$ cat src/rtl/cpu_types_pkg.sv
// Shared CPU/cache types: word type, instruction-cache address split, frame layout and FSM states.
package cpu_types_pkg;

   typedef logic [31:0] word_t;

   localparam int IIDX_W = 4;
   localparam int ITAG_W = 32 - IIDX_W - 2;

   typedef struct packed {
      logic [ITAG_W-1:0] tag;
      logic [IIDX_W-1:0] idx;
      logic [1:0]        bytoff;
   } icachef_t;

   typedef struct packed {
      logic              valid;
      logic [ITAG_W-1:0] tag;
      word_t             data;
   } icache_frame_t;

   typedef enum logic {
      IDLE,
      FETCH
   } icache_state_t;

endpackage

$ cat src/rtl/icache_direct_mapped.sv
// Direct-mapped read-only instruction cache: combinational hits, one-word refill
// on the iREN/iwait/iload channel on a miss.
//
// state | meaning
// IDLE  | serve hits; a missing fetch latches its word address and starts a refill
// FETCH | iREN held high for the latched address until iwait drops, then fill the frame
module icache_direct_mapped
   import cpu_types_pkg::*;
#(
   parameter int SETS   = 16,
   parameter int WORD_W = 32
) (
   input  logic              CLK,
   input  logic              nRST,
   input  logic              imemREN,
   input  logic [WORD_W-1:0] imemaddr,
   output logic              ihit,
   output logic [WORD_W-1:0] imemload,
   output logic              iREN,
   output logic [WORD_W-1:0] iaddr,
   input  logic              iwait,
   input  logic [WORD_W-1:0] iload
);

   icache_state_t                  state, next_state;
   logic [ITAG_W+IIDX_W-1:0]       miss_addr;
   icache_frame_t                  frames [SETS];
   icachef_t                       faddr;
   icache_frame_t                  sel;
   logic                           hit;

   assign faddr = icachef_t'(imemaddr);

   always_comb begin
      next_state = state;
      sel        = frames[faddr.idx];
      hit        = 1'b0;
      ihit       = 1'b0;
      imemload   = '0;
      iREN       = 1'b0;
      iaddr      = '0;
      unique case (state)
         IDLE: begin
            hit = imemREN && sel.valid && (sel.tag == faddr.tag);
            if (hit) begin
               ihit     = 1'b1;
               imemload = sel.data;
            end else if (imemREN) begin
               next_state = FETCH;
            end
         end
         FETCH: begin
            // Refill is always for the latched address; fetch-side changes are ignored until IDLE.
            iREN  = 1'b1;
            iaddr = {miss_addr, 2'b00};
            if (!iwait) next_state = IDLE;
         end
         default: next_state = IDLE;
      endcase
   end

   always_ff @(posedge CLK or negedge nRST) begin
      if (!nRST) begin
         state     <= IDLE;
         miss_addr <= '0;
         for (int i = 0; i < SETS; i++) frames[i] <= '0;
      end else begin
         state <= next_state;
         if (state == IDLE && imemREN && !hit)
            miss_addr <= {faddr.tag, faddr.idx};
         if (state == FETCH && !iwait)
            frames[miss_addr[IIDX_W-1:0]] <= '{valid: 1'b1,
                                                tag:   miss_addr[ITAG_W+IIDX_W-1:IIDX_W],
                                                data:  iload};
      end
   end

endmodule

$ cat config.mk
export PLATFORM = ihp-sg13g2
export DESIGN_NAME = icache_direct_mapped
export DESIGN_NICKNAME = d
export VERILOG_FILES = /design/src/rtl/cpu_types_pkg.sv /design/src/rtl/icache_direct_mapped.sv
export SDC_FILE = /design/constraint.sdc
export NUM_CORES = 1
export LEC_CHECK = 0
export BUFFER_PORTS_ARGS = -buffer_cell sg13g2_buf_1
export CORE_MARGIN = 20
export CORE_UTILIZATION = 40
export CTS_BUF_LIST = sg13g2_buf_16
export DETAILED_ROUTE_END_ITERATION = 8
export MAX_ROUTING_LAYER = Metal4
export PLACE_DENSITY = 0.55
export SLEW_MARGIN = 15
export SYNTH_ARGS = -nofsm -noshare
export SYNTH_HDL_FRONTEND = slang
export SYNTH_SLANG_ARGS = --single-unit
$ cat constraint.sdc
create_clock -name CLK -period 2.54 [get_ports CLK]
set_input_delay 0.508 -clock CLK [delete_from_list [all_inputs] [get_ports CLK]]
set_output_delay 0.508 -clock CLK [all_outputs]
set_load 0.1 [all_outputs]
==> run summary, run 1 <==
IO Pins - 134
CTS clk-pin slew, worst paths - 20 ps
Rows - 119
outcome - complete, but fails checks
Rel. slew slack - 77.0%
drc violations - 0
GRT Residual Overflow - 0
sequential share of the synthesized area - 58.2%
max cap viols - 0
CTS tree - built
CP Capture Type - primary output
most frequent cells in the layout - mux2_1 (1069), dfrbpq_1 (975), buf_1 (522)
CP max stage cell - nor4_2
Max stage delay on crit path - 230 ps
Well Taps - 0
first-pass GRT wire length - 252000 um
power per standard cell area - 575 mW/mm^2
worst r2r src - frames[578]
commonest non-fill, non-tap cell in the layout - mux2_1
clock sinks - 975
max-fanout violation count - 1
Final Hold Fails - 0
Hold Crit Depth - 3
Starting Density - 40.3%
RSZ-0062 raised after global routing - yes
Synth Instances - 2824
hpwl dp - 126000 um
core footprint - 0.204 mm^2
share of post-route cells with drive strength above 1 - 15.6%
initial drt markers - 1004
crit path max fanout - 6
vias in the first global route - 29500
Worst Path Required - 2030 ps
Main synth FF type - dfrbpq_1
H-tree depth - 5
leak pwr - 7550 nW
Worst-Margin Slew - 576 ps
Net count, final - 3588
Routed Antenna Nets - 0
Pins Over Slew Limit - 0
CP arrival - 2500 ps
initial antenna violation count - 2
final setup fails - 62
HP Class - input port to register
Comb pwr share - 15.4%
Placed Area - 0.0874 mm^2
Crit path top cell by count - buf_16
vias - 25500
clock root buffer - buf_16
Synth Warn # - 1
Post-Syn Area per Cell - 29.1 um^2
placer congestion estimate - 0.591
antenna cells - 0
Area Overhead vs Synth - 17.6%
CTS Buf Count - 171
GRT Resource Usage Total - 12.5%
DR WL/cell - 48.7 um
CP top delay family - buffers and inverters
Clock power frac - 27.1%
Worst Path Buf+Inv - 8
hold slack - 304 ps
Net Switching - 10.1 mW
crit path cell chain - buf_16 -> buf_16 -> buf_8 -> mux2_1 -> mux4_1 -> mux2_1 -> xor2_1 -> nor4_2 -> nand4_1 -> buf_1 -> or2_2 -> buf_16 -> buf_4 -> buf_16 -> nor2b_2 -> buf_8
Seq cells post-synth - 975
Final WS setup - -465 ps
largest net degree at the start of global routing - 17
Reg2Reg Depth - 18
Skew-Pair Late Insertion Delay - 410 ps
worst vdd ir - 11.0 mV
die area - 0.243 mm^2
Clock Skew - 10.7 ps
Crit. Startpoint - imemaddr[3]
Post-Syn Area - 0.0821 mm^2
sw frac - 18.2%
failing checks - max-fanout violations, negative setup slack
Internal - 45.4 mW
Setup Crit Path Kind - input port to primary output
Distinct cells, synth - 31
Critical Path Start Type - input port
design area - 0.0966 mm^2
Reg2Reg Setup Slack - 110 ps
period utilization - 118%
clock tree buffer depth - 4
number of I/O port buffers - 129
Crit. path cell count - 16
worst hold start - iwait
Fmax - 333 MHz
drt pass-1 iters - 4
overall die width - 493 um
Total Wirelength - 172000 um
fin crit period - 3000 ps
die height - 493 um
Seq pwr share - 57.5%
vias per inst - 7.25
[power groups by stage]
stage	Clock (mW)	Combinational (mW)	Sequential (mW)
after floorplan	0	6.82	31.0
after global placement	0	8.31	31.9
after detailed placement	0	8.46	32.1
after CTS	15.1	8.57	31.9
after global routing	15.7	9.19	32.4
final	15.0	8.53	31.9
[tightest hold or removal path, stage by stage]
cell and delay (ps):
buf_1 70, nand2_1 40, nand2_1 50
[routing by layer]
layer	vias to the layer above	global-route usage, %	routed length [um]
Metal1	12800	-	-
Metal3	143	15.9	82600
Metal2	12600	20.6	88000
Metal4	0	0.0272	1010
Metal5	-	-	0
[timing repair]
item | 4_1_cts | 5_1_grt
setup endpoints to repair | 33 | 64
resized for setup | 59 | 22
setup buffers | 42 | 17
hold buffers | 0 | 0
pin swaps | 16 | 16
[flip-flops by register name, summed over array words and instances (netlist names)]
name and cells:
state 1, frames 944, miss_addr 30
[worst paths after layout]
check / endpoint
worst max-delay path: imemload[28]
worst min-delay path: state
worst max register to register: miss_addr[13]
worst min register to register: frames[707]
max in group asynchronous: frames[807]
min in group asynchronous: frames[329]
[area by class of cell]
| type | instances | area [um^2] |
|---|---|---|
| Sequential cell | 975 | 47800 |
| Timing Repair Buffer | 849 | 9520 |
| Multi-Input combinational cell | 1511 | 31100 |
| Inverter | 10 | 78.0 |
| Fill cell | 10600 | 107000 |
| Tie cell | 2 | 14.5 |
| Clock inverter | 1 | 5.44 |
| Clock buffer | 177 | 8030 |
[cells by family after synthesis]
logic type,synth area share (%)
multiplexers,35.4
AO/OA/AOI/OAI,0.190
other,0.00884
AND/OR/NAND/NOR,1.55
buffers and inverters,4.07
flip-flops,58.2
XOR/XNOR,0.619
[per-stage QoR]
stage                     TNS, ps  power, mW  setup slack [ps]  cells  utilization, %
after floorplan             -3370       37.9              -116   2825               -
after global placement     -40370       40.2              -838   3311            42.9
after detailed placement   -35290       40.5              -765   3313            42.9
after CTS                  -28100       55.6              -472   3531            47.4
after global routing       -25370       57.3              -634   3525            47.4
final                      -16390       55.5              -465   3525            47.4
[synthesized netlist by cell type, types with 8 or more instances]
library cell | number | area share, %
buf_8 | 20 | 0.57
buf_2 | 53 | 0.59
and2_1 | 31 | 0.34
buf_1 | 230 | 2.0
xor2_1 | 18 | 0.32
mux4_1 | 252 | 12
nor2_1 | 13 | 0.11
xnor2_1 | 17 | 0.30
inv_1 | 8 | 0.053
nand3_1 | 8 | 0.088
nor2b_1 | 34 | 0.38
mux2_1 | 1071 | 24
buf_16 | 10 | 0.55
nor4_1 | 10 | 0.13
nand2_1 | 11 | 0.097
or2_1 | 20 | 0.22
dfrbpq_1 | 975 | 58
buf_4 | 14 | 0.25
Note: power is estimated with default switching activity, not from simulation.
==> inputs of run 2 (changes only) <==
--- a/config.mk
+++ b/config.mk
@@ -10,6 +10,7 @@
 export CORE_UTILIZATION = 40
 export CTS_BUF_LIST = sg13g2_buf_16
 export DETAILED_ROUTE_END_ITERATION = 8
+export GPL_TIMING_DRIVEN = 0
 export MAX_ROUTING_LAYER = Metal4
 export PLACE_DENSITY = 0.55
 export SLEW_MARGIN = 15
==> run summary, run 2 (synthesized netlist as in run 1, its figures left out) <==
worst vdd ir - 5.22 mV
clock root buffer - buf_16
routed length on Metal4 - 3440 um
vias - 27100
Fmax - 305 MHz
placer congestion estimate - 0.586
GRT Residual Overflow - 0
drc violations - 0
Worst-Margin Slew - 517 ps
Crit path top cell by count - buf_16
Final WS setup - -733 ps
max-fanout violation count - 1
Final Hold Fails - 0
Starting Density - 40.3%
Setup Crit Path Kind - input port to primary output
Rel. slew slack - 79.4%
largest net degree at the start of global routing - 17
fin crit period - 3270 ps
initial antenna violation count - 2
Crit. path cell count - 17
core footprint - 0.204 mm^2
Layout Utilization - 47.4%
Skew-Pair Late Insertion Delay - 460 ps
clock tree buffer depth - 4
CP top delay family - buffers and inverters
CP arrival - 2770 ps
share of post-route cells with drive strength above 1 - 13.2%
CTS Buf Count - 171
antenna cells - 0
hpwl dp - 155000 um
Reg2Reg Depth - 13
commonest non-fill, non-tap cell in the layout - mux2_1
CP max stage cell - nor4_2
drt pass-1 iters - 5
fill cell count - 10700
DR WL/cell - 57.2 um
pre-CTS setup slack - -2900 ps
Well Taps - 0
leak pwr - 7540 nW
Multi-input gate area - 0.0311 mm^2
max reg flops - 944
CTS tree - built
Routed Antenna Nets - 0
initial drt markers - 1333
CP Capture Type - primary output
IO Pins - 134
Total Wirelength - 203000 um
Clock Skew - 80.2 ps
Critical Path Start Type - input port
outcome - complete, but fails checks
Top reg by flops - frames
final setup fails - 36
crit path max fanout - 8
Worst Path Buf+Inv - 12
Hold Crit Depth - 2
overall die width - 493 um
vias in the first global route - 29700
first-pass GRT wire length - 283000 um
period utilization - 129%
power per standard cell area - 580 mW/mm^2
RSZ-0062 raised after global routing - yes
WL Metal3 - 92100 um
largest registers - frames x944, miss_addr x30, state x1
Net count, final - 3613
die height - 493 um
GRT Resource Usage Total - 14.6%
Worst Path Required - 2030 ps
Routed Metal2 length - 107000 um
Pins Over Slew Limit - 0
H-tree depth - 5
Top Metal Used - Metal4
clock sinks - 975
Area Overhead vs Synth - 17.5%
number of I/O port buffers - 90
max cap viols - 0
Max stage delay on crit path - 310 ps
Rows - 119
CTS clk-pin slew, worst paths - 20 ps
failing checks - max-fanout violations, negative setup slack
HP Class - input port to register
sequential standard cell area - 0.0478 mm^2
crit path cell chain - buf_8 -> buf_8 -> buf_2 -> inv_4 -> buf_4 -> buf_8 -> mux4_1 -> xor2_1 -> nor4_2 -> nand4_1 -> or2_2 -> buf_16 -> buf_16 -> buf_16 -> buf_1 -> inv_4 -> buf_16
most frequent cells in the layout - mux2_1 (1071), dfrbpq_1 (973), buf_1 (618)
die area - 0.243 mm^2
vias per inst - 7.62
==> run 2: cell count changes in the layout (fill, tap and decap cells not counted), moves of 3 or more <==
cell	delta
buf_2	-65
dlygate4sd3_1	+3
buf_1	+96
buf_4	+16
buf_8	-30
buf_16	+5
==> run 2: final timing paths <==
path	to	from	slack, ps
setup / recovery	ihit	imemaddr[5]	-730
hold / removal	miss_addr[8]	imemaddr[10]	300
setup reg to reg	frames[759]	state	100
hold reg to reg	frames[766]	frames[766]	300
max in group asynchronous	frames[801]	nRST	500
min in group asynchronous	frames[452]	nRST	940
==> run 2: layout make-up <==
cell class / instances / area share, %
Tie cell: 2 / 0.0151
Clock inverter: 1 / 0.00565
Multi-Input combinational cell: 1511 / 32.3
Inverter: 10 / 0.0696
Clock buffer: 177 / 8.33
Timing Repair Buffer: 548 / 6.04
Buffer: 326 / 3.74
Sequential cell: 975 / 49.5
==> run 2: routing by layer <==
layer   GRT usage (%)  up-vias
Metal1              -    12900
Metal2           25.7    13700
Metal3           17.3      427
Metal4          0.122        0
Metal5              -        -
==> run 2: report_power, final <==
part,switching (mW),internal [mW]
sequential,2.20,29.6
clock,4.97,10.1
combinational,3.32,5.64
total,10.5,45.4
==> run 2: timing repair <==
item                                    in CTS  in global routing
pin swaps                                    9                  4
endpoints found under the hold margin        0                  3
setup buffers                               17                  8
endpoints found under the setup margin     185                158
gates resized for setup                    281                 70
hold buffers                                 0                  3
==> run 2: per-stage QoR <==
stage               cell area (um^2)  power (mW)  hold slack (ps)  cells  setup TNS (ps)
floorplan                      82400        37.9              285   2825           -3370
detailed placement             86100        40.7              300   3346         -211090
global placement               83000        41.8              295   2915               -
finish                         96400        55.9              303   3550          -23810
CTS                            96100        55.8              205   3541          -22930
global route                   96400        57.6             6.66   3550          -28760
==> run 2: worst reg2reg max path, stage by stage (launching register included) <==
cell,delay (ps)
dfrbpq_1,180
buf_1,200
nand2b_1,100
buf_1,130
inv_1,90
nand3_1,90
buf_1,120
nor2_1,70
buf_2,150
buf_2,170
buf_2,250
buf_2,200
buf_1,340
mux2_1,250
==> inputs of run 3 (changes only) <==
--- a/config.mk
+++ b/config.mk
@@ -5,14 +5,17 @@
 export SDC_FILE = /design/constraint.sdc
 export NUM_CORES = 1
 export LEC_CHECK = 0
+export ABC_AREA = 1
 export BUFFER_PORTS_ARGS = -buffer_cell sg13g2_buf_1
 export CORE_MARGIN = 20
 export CORE_UTILIZATION = 40
 export CTS_BUF_LIST = sg13g2_buf_16
+export CTS_CLUSTER_DIAMETER = 200
 export DETAILED_ROUTE_END_ITERATION = 8
 export GPL_TIMING_DRIVEN = 0
 export MAX_ROUTING_LAYER = Metal4
 export PLACE_DENSITY = 0.55
+export RECOVER_POWER = 100
 export SLEW_MARGIN = 15
 export SYNTH_ARGS = -nofsm -noshare
 export SYNTH_HDL_FRONTEND = slang
==> run summary, run 3 <==
Net count, final - 6754
die area - 0.259 mm^2
Synth Instances - 5715
Multi-input gate area - 0.0334 mm^2
Synth area leader - dfrbpq_1
top post-synthesis cells by count - nand2_1 (1775), dfrbpq_1 (975), o21ai_1 (975)
CP top delay family - buffers and inverters
Synth area leaders - dfrbpq_1 (54%), nand2_1 (15%), o21ai_1 (10%), nand3_1 (7.7%), buf_1 (3.1%)
drt pass-1 iters - 5
most common cell in the netlist - nand2_1
overall die width - 509 um
largest net degree at the start of global routing - 17
period utilization - 135%
Fmax - 293 MHz
Rows - 123
first-pass GRT wire length - 450000 um
Worst Path Buf+Inv - 9
leak pwr - 7730 nW
CP Capture Type - primary output
Well Taps - 0
RSZ-0062 raised after global routing - yes
Critical Path Start Type - input port
sequential share of the synthesized area - 54.3%
Pins Over Slew Limit - 0
clock root buffer - buf_16
Rel. slew slack - 72.3%
Post-Layout Cell Count - 6691
Top reg by flops - frames
hold slack - 284 ps
vias in the first global route - 46100
GRT Residual Overflow - 0
max cap viols - 0
Main synth FF type - dfrbpq_1
power per standard cell area - 520 mW/mm^2
design area - 0.105 mm^2
die height - 509 um
core footprint - 0.218 mm^2
initial antenna violation count - 7
crit path cell chain - buf_4 -> inv_1 -> buf_8 -> buf_2 -> buf_2 -> nand3_1 -> nand3_1 -> nand2_1 -> a22oi_1 -> nand3_1 -> nor2_1 -> nand2_2 -> buf_16 -> buf_16 -> buf_8 -> nor3_2 -> buf_8
failing checks - max-fanout violations, negative setup slack
sequential standard cell area - 0.0478 mm^2
CTS tree - built
CP max stage cell - nand3_1
most frequent cells in the layout - nand2_1 (1770), buf_1 (977), o21ai_1 (975), dfrbpq_1 (975), nand3_1 (751)
area share of the largest cell type after synthesis - 54.3%
share of post-route cells with drive strength above 1 - 9.49%
worst vdd ir - 28.5 mV
CTS clk-pin slew, worst paths - 20 ps
Final Hold Fails - 0
Distinct cells, synth - 31
Worst-Margin Slew - 695 ps
Max stage delay on crit path - 280 ps
Setup TNS - -27980 ps
final setup fails - 58
IO Pins - 134
outcome - complete, but fails checks
Skew-Pair Late Insertion Delay - 410 ps
clock tree buffer depth - 4
clock sinks - 975
CP arrival - 2910 ps
Routed Antenna Nets - 0
placer congestion estimate - 0.641
drc violations - 0
initial drt markers - 4664
Hold Buf Count CTS - 0
hpwl dp - 263000 um
GRT Resource Usage Total - 22.5%
vias - 48800
Post-Syn Area per Cell - 15.4 um^2
placed insts - 6463
Placed Area - 0.0936 mm^2
largest registers - frames x944, miss_addr x30, state x1
crit path max fanout - 8
pre-CTS setup slack - -2670 ps
commonest non-fill, non-tap cell in the layout - nand2_1
DR WL/cell - 50.3 um
antenna cells - 0
CTS Buf Count - 171
HP Class - register to register
fill cell count - 12900
Final WS setup - -878 ps
number of I/O port buffers - 125
Starting Density - 40.4%
Seq cells post-synth - 975
max reg flops - 944
Synth Warn # - 1
Total Wirelength - 336000 um
Area Overhead vs Synth - 19.0%
Post-Syn Area - 0.0880 mm^2
H-tree depth - 5
Clock Skew - 9.56 ps
max-fanout violation count - 1
fin crit period - 3420 ps
vias per inst - 7.29
Setup Crit Path Kind - input port to primary output
Worst Path Required - 2030 ps
==> run 3: cell types whose count changed after synthesis, moves of 141 or more <==
cell | before | now
nand2_1 | 11 | 1775
mux2_1 | 1071 | 0
o21ai_1 | 3 | 975
nand3_1 | 8 | 751
mux4_1 | 252 | 0
inv_1 | 8 | 243
buf_1 | 230 | 371
==> run 3: where the power goes <==
group / switching (mW) / total, mW / internal, mW
clock: 5.19 / 15.3 / 10.1
combinational: 5.09 / 8.32 / 3.23
sequential: 1.93 / 30.8 / 28.8
==> run 3: area by class of cell <==
| cell class | instances | share of cell area [%] |
|---|---|---|
| Sequential cell | 975 | 45.6 |
| Multi-Input combinational cell | 3978 | 31.9 |
| Timing Repair Buffer | 800 | 7.80 |
| Clock buffer | 177 | 7.67 |
| Buffer | 513 | 5.72 |
| Inverter | 245 | 1.29 |
| Tie cell | 2 | 0.0139 |
| Clock inverter | 1 | 0.00520 |
==> run 3: worst paths after layout <==
path | from | endpoint | slack, ps | cells past startpoint
max | imemaddr[5] | imemload[2] | -880 | 17
min | frames[55] | frames[55] | 280 | 2
max reg2reg | state | frames[395] | -10 | 10
min reg2reg | frames[55] | frames[55] | 280 | 2
max in group asynchronous | nRST | frames[219] | 400 | 7
min in group asynchronous | nRST | frames[69] | 1120 | 4
==> run 3: logic make-up (layout without fill, tap and decap cells) <==
family / Yosys count / in the layout / synth area share (%)
AOI/OAI and AO/OA: 1047 / 1047 / 10.8
xor gates and xnor gates: 7 / 7 / 0.115
other: 1 / 2 / 0.00824
DFF: 975 / 975 / 54.3
buffers and inverters: 761 / 1736 / 7.97
and+or+nand+nor: 2924 / 2924 / 26.8
==> run 3: worst reg2reg max path: stages (launching register included) <==
cell and delay [ps]:
dfrbpq_1 170, buf_1 260, nand2_1 180, nor3_1 390, nand2_1 110, buf_1 110, buf_1 110, buf_1 340
buf_1 260, buf_1 280, o21ai_1 170
==> run 3: routing by layer <==
layer / wire length [um] / GRT usage [%] / part of all wire (%)
Metal4: 35400 / 1.89 / 11
Metal5: 0 / - / 0
Metal2: 151000 / 38.9 / 45
Metal3: 150000 / 26.0 / 45
==> run 3: through the flow <==
stage	util, %	power (mW)
2_1_floorplan	-	35.7
3_3_place_gp	40.9	40.1
3_5_place_dp	42.9	38.7
4_1_cts	47.8	53.9
5_1_grt	48.0	56.0
6_report	48.0	54.4
==> run 3: timing repair <==
action | CTS | global route
endpoints found under the hold margin | 0 | 0
setup buffers | 38 | 14
endpoints found under the setup margin | 90 | 72
gates resized for setup | 400 | 77
pin swaps | 34 | 34
